File: src/rtl/ne16_package.sv
// ne16_package: shared types and sizes for the NE16 normquant parameter loader.
package ne16_package;
  localparam int NORM_MULT_SIZE = 8;
  localparam int NOF_CHAN_W     = 6;
  typedef enum logic [1:0] {IDLE, LOAD_SCALE, LOAD_SHIFT, LOADED} nq_state_e;
  typedef struct packed {
    logic                  start;
    logic [NOF_CHAN_W-1:0] nof_chan;
    logic                  shift_uniform;
    logic [4:0]            shift_value;
  } nq_ctrl_t;
endpackage

File: src/rtl/ne16_normquant_param_loader.sv
// ne16_normquant_param_loader: streams per-channel norm multipliers and shifts into flop buffers and serves them per group.
module ne16_normquant_param_loader
  import ne16_package::*;
#(
  parameter int NMULT = 4,
  parameter int NMS   = NORM_MULT_SIZE,
  parameter int TP    = 32
) (
  input  logic                         clk_i,
  input  logic                         rst_ni,
  input  logic                         test_mode_i,
  input  logic                         clear_i,
  input  logic                         start_i,
  input  logic [$clog2(TP):0]          nof_chan_i,
  input  logic                         shift_uniform_i,
  input  logic [4:0]                   shift_value_i,
  input  logic [31:0]                  stream_data_i,
  input  logic                         stream_valid_i,
  output logic                         stream_ready_o,
  output logic                         busy_o,
  output logic                         done_o,
  input  logic                         rd_en_i,
  input  logic [$clog2(TP/NMULT)-1:0]  rd_group_i,
  output logic [NMULT*NMS-1:0]         norm_mult_o,
  output logic [NMULT*8-1:0]           shift_o,
  output logic                         rd_valid_o
);
  localparam int CW  = $clog2(TP) + 1;
  localparam int CHW = $clog2(TP);
  localparam int BW  = $clog2(TP/4) + 1;
  nq_state_e state_q, state_d;
  nq_ctrl_t ctrl_q, ctrl_in;
  logic [BW-1:0] beat_q, w;
  logic [CW-1:0] nof;
  logic [NMS-1:0] scale_q [TP];
  logic [7:0] shift_q [TP];
  logic [NMULT*NMS-1:0] norm_mult_q, rd_scale;
  logic [NMULT*8-1:0] shift_out_q, rd_shift;
  logic done_q, rd_valid_q, accept, last_beat, start_ok, rd_fire;
  logic unused_bits;
  assign unused_bits    = test_mode_i | ctrl_q.start;
  assign ctrl_in        = '{start: start_i, nof_chan: NOF_CHAN_W'(nof_chan_i),
                            shift_uniform: shift_uniform_i, shift_value: shift_value_i};
  assign nof            = CW'(ctrl_q.nof_chan);
  assign w              = BW'(({1'b0, nof} + (CW+1)'(3)) >> 2);
  assign busy_o         = state_q == LOAD_SCALE || state_q == LOAD_SHIFT;
  assign stream_ready_o = busy_o;
  assign accept         = stream_valid_i & stream_ready_o;
  assign last_beat      = accept && beat_q == w - BW'(1);
  assign start_ok       = start_i && (state_q == IDLE || state_q == LOADED);
  assign rd_fire        = rd_en_i && state_q == LOADED;
  assign done_o         = done_q;
  assign rd_valid_o     = rd_valid_q;
  assign norm_mult_o    = norm_mult_q;
  assign shift_o        = shift_out_q;
  always_comb begin
    state_d = state_q;
    case (state_q)
      IDLE, LOADED: state_d = start_i ? LOAD_SCALE : state_q;
      LOAD_SCALE:   state_d = last_beat ? (ctrl_q.shift_uniform ? LOADED : LOAD_SHIFT) : state_q;
      LOAD_SHIFT:   state_d = last_beat ? LOADED : state_q;
      default:      state_d = IDLE;
    endcase
  end
  // Uniform mode synthesises shifts from the captured value instead of the buffer.
  always_comb begin
    rd_scale = '0;
    rd_shift = '0;
    for (int i = 0; i < NMULT; i++) begin
      rd_scale[i*NMS +: NMS] = scale_q[CHW'(NMULT*int'(rd_group_i) + i)];
      rd_shift[i*8 +: 8] = ctrl_q.shift_uniform
        ? ((CW'(NMULT*int'(rd_group_i) + i) < nof) ? {3'b0, ctrl_q.shift_value} : 8'h00)
        : shift_q[CHW'(NMULT*int'(rd_group_i) + i)];
    end
  end
  always_ff @(posedge clk_i or negedge rst_ni) begin
    if (!rst_ni) state_q <= IDLE;
    else         state_q <= clear_i ? IDLE : state_d;
  end
  always_ff @(posedge clk_i or negedge rst_ni) begin
    if (!rst_ni) begin
      ctrl_q      <= '0;
      beat_q      <= '0;
      done_q      <= 1'b0;
      rd_valid_q  <= 1'b0;
      norm_mult_q <= '0;
      shift_out_q <= '0;
      for (int c = 0; c < TP; c++) begin
        scale_q[c] <= '0;
        shift_q[c] <= '0;
      end
    end else if (clear_i) begin
      ctrl_q      <= '0;
      beat_q      <= '0;
      done_q      <= 1'b0;
      rd_valid_q  <= 1'b0;
      norm_mult_q <= '0;
      shift_out_q <= '0;
      for (int c = 0; c < TP; c++) begin
        scale_q[c] <= '0;
        shift_q[c] <= '0;
      end
    end else begin
      done_q     <= last_beat && state_d == LOADED;
      rd_valid_q <= rd_fire;
      if (rd_fire) begin
        norm_mult_q <= rd_scale;
        shift_out_q <= rd_shift;
      end
      if (start_ok) begin
        ctrl_q <= ctrl_in;
        beat_q <= '0;
        for (int c = 0; c < TP; c++) begin
          scale_q[c] <= '0;
          shift_q[c] <= '0;
        end
      end else if (accept) begin
        beat_q <= last_beat ? '0 : beat_q + BW'(1);
        // Bytes past nof_chan in the final beat are dropped so the buffer stays zero.
        for (int c = 0; c < TP; c++) begin
          if (BW'(c/4) == beat_q && CW'(c) < nof) begin
            if (state_q == LOAD_SCALE) scale_q[c] <= NMS'(stream_data_i[8*(c%4) +: 8]);
            else                       shift_q[c] <= {3'b0, stream_data_i[8*(c%4) +: 5]};
          end
        end
      end
    end
  end
endmodule

File: config.mk
export PLATFORM = asap7
export DESIGN_NAME = ne16_normquant_param_loader
export DESIGN_NICKNAME = d
export VERILOG_FILES = /design/src/rtl/ne16_package.sv /design/src/rtl/ne16_normquant_param_loader.sv
export SDC_FILE = /design/constraint.sdc
export NUM_CORES = 1
export LEC_CHECK = 0
export BUFFER_PORTS_ARGS = -buffer_cell BUFx2_ASAP7_75t_R
export CORE_MARGIN = 1
export CORE_UTILIZATION = 50
export CORNER = TC
export DETAILED_ROUTE_END_ITERATION = 6
export GPL_ROUTABILITY_DRIVEN = 0
export PLACE_DENSITY = 0.69
export SLEW_MARGIN = 20
export SYNTH_ARGS = -nofsm -noshare
export SYNTH_HDL_FRONTEND = slang
export SYNTH_SLANG_ARGS = --single-unit
File: constraint.sdc
# times in ps, capacitances in fF
create_clock -name clk_i -period 390 [get_ports clk_i]
set_clock_uncertainty 5 [all_clocks]
set_input_delay 39 -clock clk_i [delete_from_list [all_inputs] [get_ports clk_i]]
set_output_delay 39 -clock clk_i [all_outputs]
set_load 0.5 [all_outputs]
==> results of run 1 <==
-- final timing paths --
kind	start	to	slack (ps)	depth (start not counted)
max	nof[3]	state_q[1]	20	7
min	stream_data_i[2]	shift_q[122]	5	3
max reg2reg	nof[3]	state_q[1]	20	7
min reg2reg	shift_q[90]	shift_q[90]	53	1
max in group asynchronous	rst_ni	norm_mult_o[22]	194	7
min in group asynchronous	rst_ni	shift_q[240]	8	5
-- layout make-up --
type	instances	area [um^2]	share of cell area, %
Sequential cell	488	185.0	43.00
Multi-Input combinational cell	1705	167.9	39.03
Inverter	281	12.36	2.874
Clock buffer	43	10.80	2.511
Tap cell	256	7.465	1.735
Tie cell	500	21.87	5.084
Clock inverter	8	1.239	0.2881
Timing Repair Buffer	267	23.55	5.474
-- flip-flops by register name (all words and copies together), names as in the netlist --
name,count
beat_q,4
ctrl_q,6
done_o,1
nof,6
norm_mult_o,32
rd_valid_o,1
scale_q,256
shift_o,20
shift_q,160
state_q,2
-- kinds of logic after synthesis --
logic type | count (synthesis) | share of synthesized area, %
XOR/XNOR | 8 | 0.3383
adder cells (fa/ha/maj) | 1 | 0.03421
AO/OA/AOI/OAI | 853 | 23.32
buffers and inverters | 497 | 7.986
AND/OR/NAND/NOR | 843 | 20.08
flip-flops | 488 | 48.23
other | 2 | 0.02281
-- synth_stat cells, drive strengths merged, types with 2 or more instances --
| library cell | count | area (um^2) |
|---|---|---|
| INV | 281 | 12.33 |
| OR3 | 112 | 9.798 |
| OR2 | 9 | 0.7873 |
| NAND3 | 2 | 0.3208 |
| OA21 | 225 | 22.96 |
| BUF | 216 | 18.30 |
| AO22 | 20 | 2.624 |
| OAI21 | 48 | 5.599 |
| OR5 | 5 | 0.5832 |
| AOI21 | 9 | 1.050 |
| AND3 | 106 | 9.273 |
| NAND2 | 455 | 40.97 |
| AO21 | 270 | 23.93 |
| XOR2 | 3 | 0.4811 |
| AND4 | 5 | 0.5249 |
| OR4 | 8 | 0.8165 |
| XNOR2 | 5 | 0.8165 |
| DFFASRHQN | 488 | 185.0 |
| OA211 | 222 | 25.89 |
| AND5 | 7 | 0.8165 |
| NOR2 | 88 | 8.106 |
| AND2 | 46 | 5.016 |
| OA31 | 3 | 0.6561 |
| AO32 | 52 | 6.065 |
| AOI22 | 2 | 0.2916 |
-- stage by stage --
step	utilization, %	std cells	worst slack, ps	hold slack, ps	power (W)
2_1_floorplan	-	3190	61.48	12.84	0.002459
3_3_place_gp	53.89	3405	37.50	38.91	0.002579
3_5_place_dp	53.89	3405	32.32	38.29	0.002594
4_1_cts	56.32	3544	25.57	0.4636	0.003724
5_1_grt	56.50	3548	12.85	0.5400	0.003840
6_report	56.50	3548	20.15	5.048	0.003730
-- timing repair --
action                    in CTS  in global routing
hold endpoints to repair     793                  1
gates resized for setup        0                  0
hold buffers                  88                  1
-- power breakdown --
part           internal (W)  switching, W  total [W]
clock network      0.000589      0.000538    0.00113
registers           0.00139      0.000146    0.00154
logic              0.000494      0.000571    0.00106
-- layer usage --
| metal | vias to the layer above | share of wire (%) | wire (um) |
|---|---|---|---|
| M6 | 0 | 0 | 0 |
| M1 | 9742 | - | - |
| M3 | 1993 | 49 | 4245 |
| M4 | 150 | 12 | 1042 |
| M5 | 0 | 1.8 | 159 |
| M7 | - | 0 | 0 |
| M2 | 15650 | 37 | 3265 |
-- worst register-to-register path: cells and delay by family (launching register included) --
kind,cells,stage delay [ps]
simple gates,3,121
flops,1,99
xor+xnor,1,52
compound gates,1,41
buf+inv,2,28
==> impl_metrics.toml, run 1 <==
[drt]
wire_per_inst_um = 2.455
drtAntennaViolNets = 0
num_vias = 27540
first_pass_iters = 6
drt_iter0_drc = 914
vias_per_cell = 7.762
routed_wl_um = 8712
drc_errors = 0

[final_layout]
final_cell_mix = "488 x DFFASRHQNx1, 488 x TIEHIx1, 435 x NAND2x1"
fillCellCount = 3915
diodes = 0
design_area_um2 = 430.2
synthToLayoutAreaGrowth_pct = 12.14
fin_nets = 3325
drive_above_1_share_pct = 26.88

[timing]
fmax_mhz = 2704
rsz0062_at_grt = "no"
setup_viol = 0
relSlewSlack_pct = 29.54
drv_slew = 0
finalHoldViolCount = 0
tightest_slew_ps = 225.5
fin_setup_tns_ps = 0
min_period_over_period_pct = 94.83
period_needed_ps = 369.8

[clocking]
clkTransAtPathRegs_ps = 18
cts_tree = "done"
clk_path_buf_depth = 3
clock-sinks = 488
ctsHtreeMaxLevel = 1
clockRootBuffer = "BUFx8"
cts_made_buffers = 28
clkLatencyLatePin_ps = 106
post-cts-setup-buffers = 0

[yosys]
synth_cells = 2692
synth_flop_cell = "DFFASRHQNx1"
ys_types = 41
avgSynthCellArea_um2 = 0.1425
ys_ff_latch = 488
yosysWarningCount = 1
syn_area_um2 = 383.6
ys_seq_area_share_pct = 48.23
synthArstFlopShare_pct = 100.0

[critical_path]
worst_path_max_delay_cell = "DFFASRHQNx1"
worstPathArrival_ps = 445
end_kind = "flip-flop"
critPathTopFamily = "simple AND/OR/NAND/NOR gates"
critPathRequiredTime_ps = 465
crit_buf_inv = 2
slowest_delay_ps = 99
path_cells = "XOR2x2 > OR4x1 > AND4x1 > OR5x1 > AO221x1 > BUFx2 > INVx1"
path_class = "reg2reg"
worstPathMaxFanout = 9
start_kind = "flip-flop"

[grt]
grt_pass1_vias = 24390
grtUsagem3_pct = 23.13
m2_usage_pct = 30.21
use_m4_pct = 2.025
grt_pass1_wl_um = 13440
gr-max-usage-layer = "M2"
grt_usage_pct = 11.59
grt_start_max_net_pins = 125
grt_overflow = 0

[floorplan]
dieArea_um2 = 882.0
core-area_um2 = 761.4
pin_count = 122
rows = 102
die-width_um = 29.70
die_h_um = 29.70
start_util_pct = 50.38

[power]
ir_worst_vdd_v = 0.004730
p_leak_nw = 280.6
p_per_area_nw_per_um2 = 8671

[placed_design]
portBuffers = 108
hpwl_um = 5692
placed_cell_area_um2 = 410.3

[outcome]
status = "complete, no violations"

[flow_run]
cap_viol_max_count = 0

[worst_hold_path]
min_path_type = "in2reg"
Note: power is estimated with default switching activity, not from simulation.
==> run 2: changes to the inputs <==
--- a/config.mk
+++ b/config.mk
@@ -12,6 +12,7 @@
 export DETAILED_ROUTE_END_ITERATION = 6
 export GPL_ROUTABILITY_DRIVEN = 0
 export PLACE_DENSITY = 0.69
+export RECOVER_POWER = 25
 export SLEW_MARGIN = 20
 export SYNTH_ARGS = -nofsm -noshare
 export SYNTH_HDL_FRONTEND = slang
==> run 2 against run 1 <==
Compared with the run above:
- die area is the same
- first-iteration DRC count shrank 6.2%
- combinational power is essentially flat
- clock power is essentially flat
- final cell count is the same
- via count is essentially flat
- maximum frequency grew 0.21%
- sequential power is essentially flat
- global-route usage is the same
- largest power group unchanged
- highest routed layer is now M6
==> impl_metrics.toml, run 2 (synthesized netlist as in run 1, its figures left out) <==
[critical_path]
worstPathArrival_ps = 444
path_class = "reg2reg"
critPathRequiredTime_ps = 465
ff2ff_path_depth = 7
worstPathMaxFanout = 9
start_kind = "flip-flop"
reg2reg_slack_ps = 21
end_kind = "flip-flop"

[grt]
grt_pass1_vias = 24390
grt_usage_pct = 11.59
grt_overflow = 0
grt_start_max_net_pins = 125
grt_pass1_wl_um = 13440

[worst_hold_path]
holdPathStages = 3
min_path_type = "in2reg"

[drt]
wire_per_inst_um = 2.458
drtAntennaViolNets = 0
routed_wl_um = 8722
wl_m2_um = 3279
dr_wl_m4_um = 1048
vias_per_cell = 7.755
first_pass_iters = 5
dr.max_layer_used = "M6"
num_vias = 27520
drt_iter0_drc = 857
dr_wl_m3_um = 4235
drc_errors = 0

[timing]
setup_viol = 0
drv_slew = 0
fmax_mhz = 2710
fin_setup_tns_ps = 0
final.setup.worst_slack_ps = 20.94
period_needed_ps = 369.1
rsz0062_at_grt = "no"
tightest_slew_ps = 268.8
min_period_over_period_pct = 94.63
finalHoldViolCount = 0
relSlewSlack_pct = 16.00

[clocking]
clkLatencyLatePin_ps = 105
post-cts-setup-buffers = 0
clockRootBuffer = "BUFx8"
cts-resized-gates = 0
cts_made_buffers = 28
ctsHtreeMaxLevel = 1
cts_tree = "done"
postCtsHoldBufs = 88
clock-sinks = 488
clkTransAtPathRegs_ps = 19
clk_path_buf_depth = 3

[floorplan]
die-width_um = 29.70
rows = 102
dieArea_um2 = 882.0
core-area_um2 = 761.4
die_h_um = 29.70
pin_count = 122
start_util_pct = 50.38

[final_layout]
largest_reg_flops = 256
design_area_um2 = 429.7
largest_register = "scale_q"
drive_above_1_share_pct = 26.88
diodes = 0
final_cell_mix = "488 x DFFASRHQNx1, 488 x TIEHIx1, 435 x NAND2x1"
synthToLayoutAreaGrowth_pct = 12.01
fin_nets = 3325
fillCellCount = 3925

[power]
ir_worst_vdd_v = 0.004734
p_leak_nw = 279.7
p_per_area_nw_per_um2 = 8677

[placed_design]
hpwl_um = 5692
place_worst_setup_slack_ps = 32.32
portBuffers = 108
placed_cell_area_um2 = 410.3

[outcome]
status = "complete, no violations"

[flow_run]
cap_viol_max_count = 0
==> run 2: worst paths after layout <==
path / end / from
worst max-delay path: done_o / nof[3]
worst min-delay path: shift_q[218] / stream_data_i[2]
worst max register to register: done_o / nof[3]
worst min register to register: shift_q[90] / shift_q[90]
max in group asynchronous: norm_mult_o[22] / rst_ni
min in group asynchronous: shift_q[243] / rst_ni
==> run 2: power breakdown <==
| part | switching, W | internal [W] |
|---|---|---|
| logic | 0.000571 | 0.000492 |
| clock network | 0.000537 | 0.000589 |
| registers | 0.000146 | 0.00139 |
| total | 0.00125 | 0.00247 |
==> run 2: per-stage QoR <==
stage | total power, W | std cells | hold slack (ps) | utilization (%)
6_report | 0.003728 | 3548 | 5.740 | 56.43
4_1_cts | 0.003724 | 3544 | 0.4636 | 56.32
2_1_floorplan | 0.002459 | 3190 | 12.84 | -
3_5_place_dp | 0.002594 | 3405 | 38.29 | 53.89
5_1_grt | 0.003838 | 3548 | 0.5400 | 56.43
3_3_place_gp | 0.002579 | 3405 | 38.91 | 53.89
==> run 2: cell type report <==
cell class | count | area (um^2) | area share [%]
flip-flops and latches | 488 | 185.0 | 43.05
multi-input cells | 1705 | 167.9 | 39.08
repair buffers | 267 | 23.04 | 5.361
tie cells | 500 | 21.87 | 5.090
inverters | 281 | 12.36 | 2.877
clock buffers | 43 | 10.80 | 2.514
well taps | 256 | 7.465 | 1.737
clock inverters | 8 | 1.239 | 0.2884
==> run 2: critical path, cell delays in order, from the launching register on <==
cell	delay [ps]
DFFASRHQNx1	99
XOR2x2	50
OR4x1	38
AND4x1	19
OR5x1	63
OR3x1	38
BUFx2	20
INVx1	8
==> run 2: metal layers <==
layer | up-vias | global-route usage (%)
M7 | - | 0
M6 | 0 | 0
M5 | 2 | 1.531
M4 | 150 | 2.025
M3 | 1979 | 23.13
M2 | 15640 | 30.21
M1 | 9742 | -
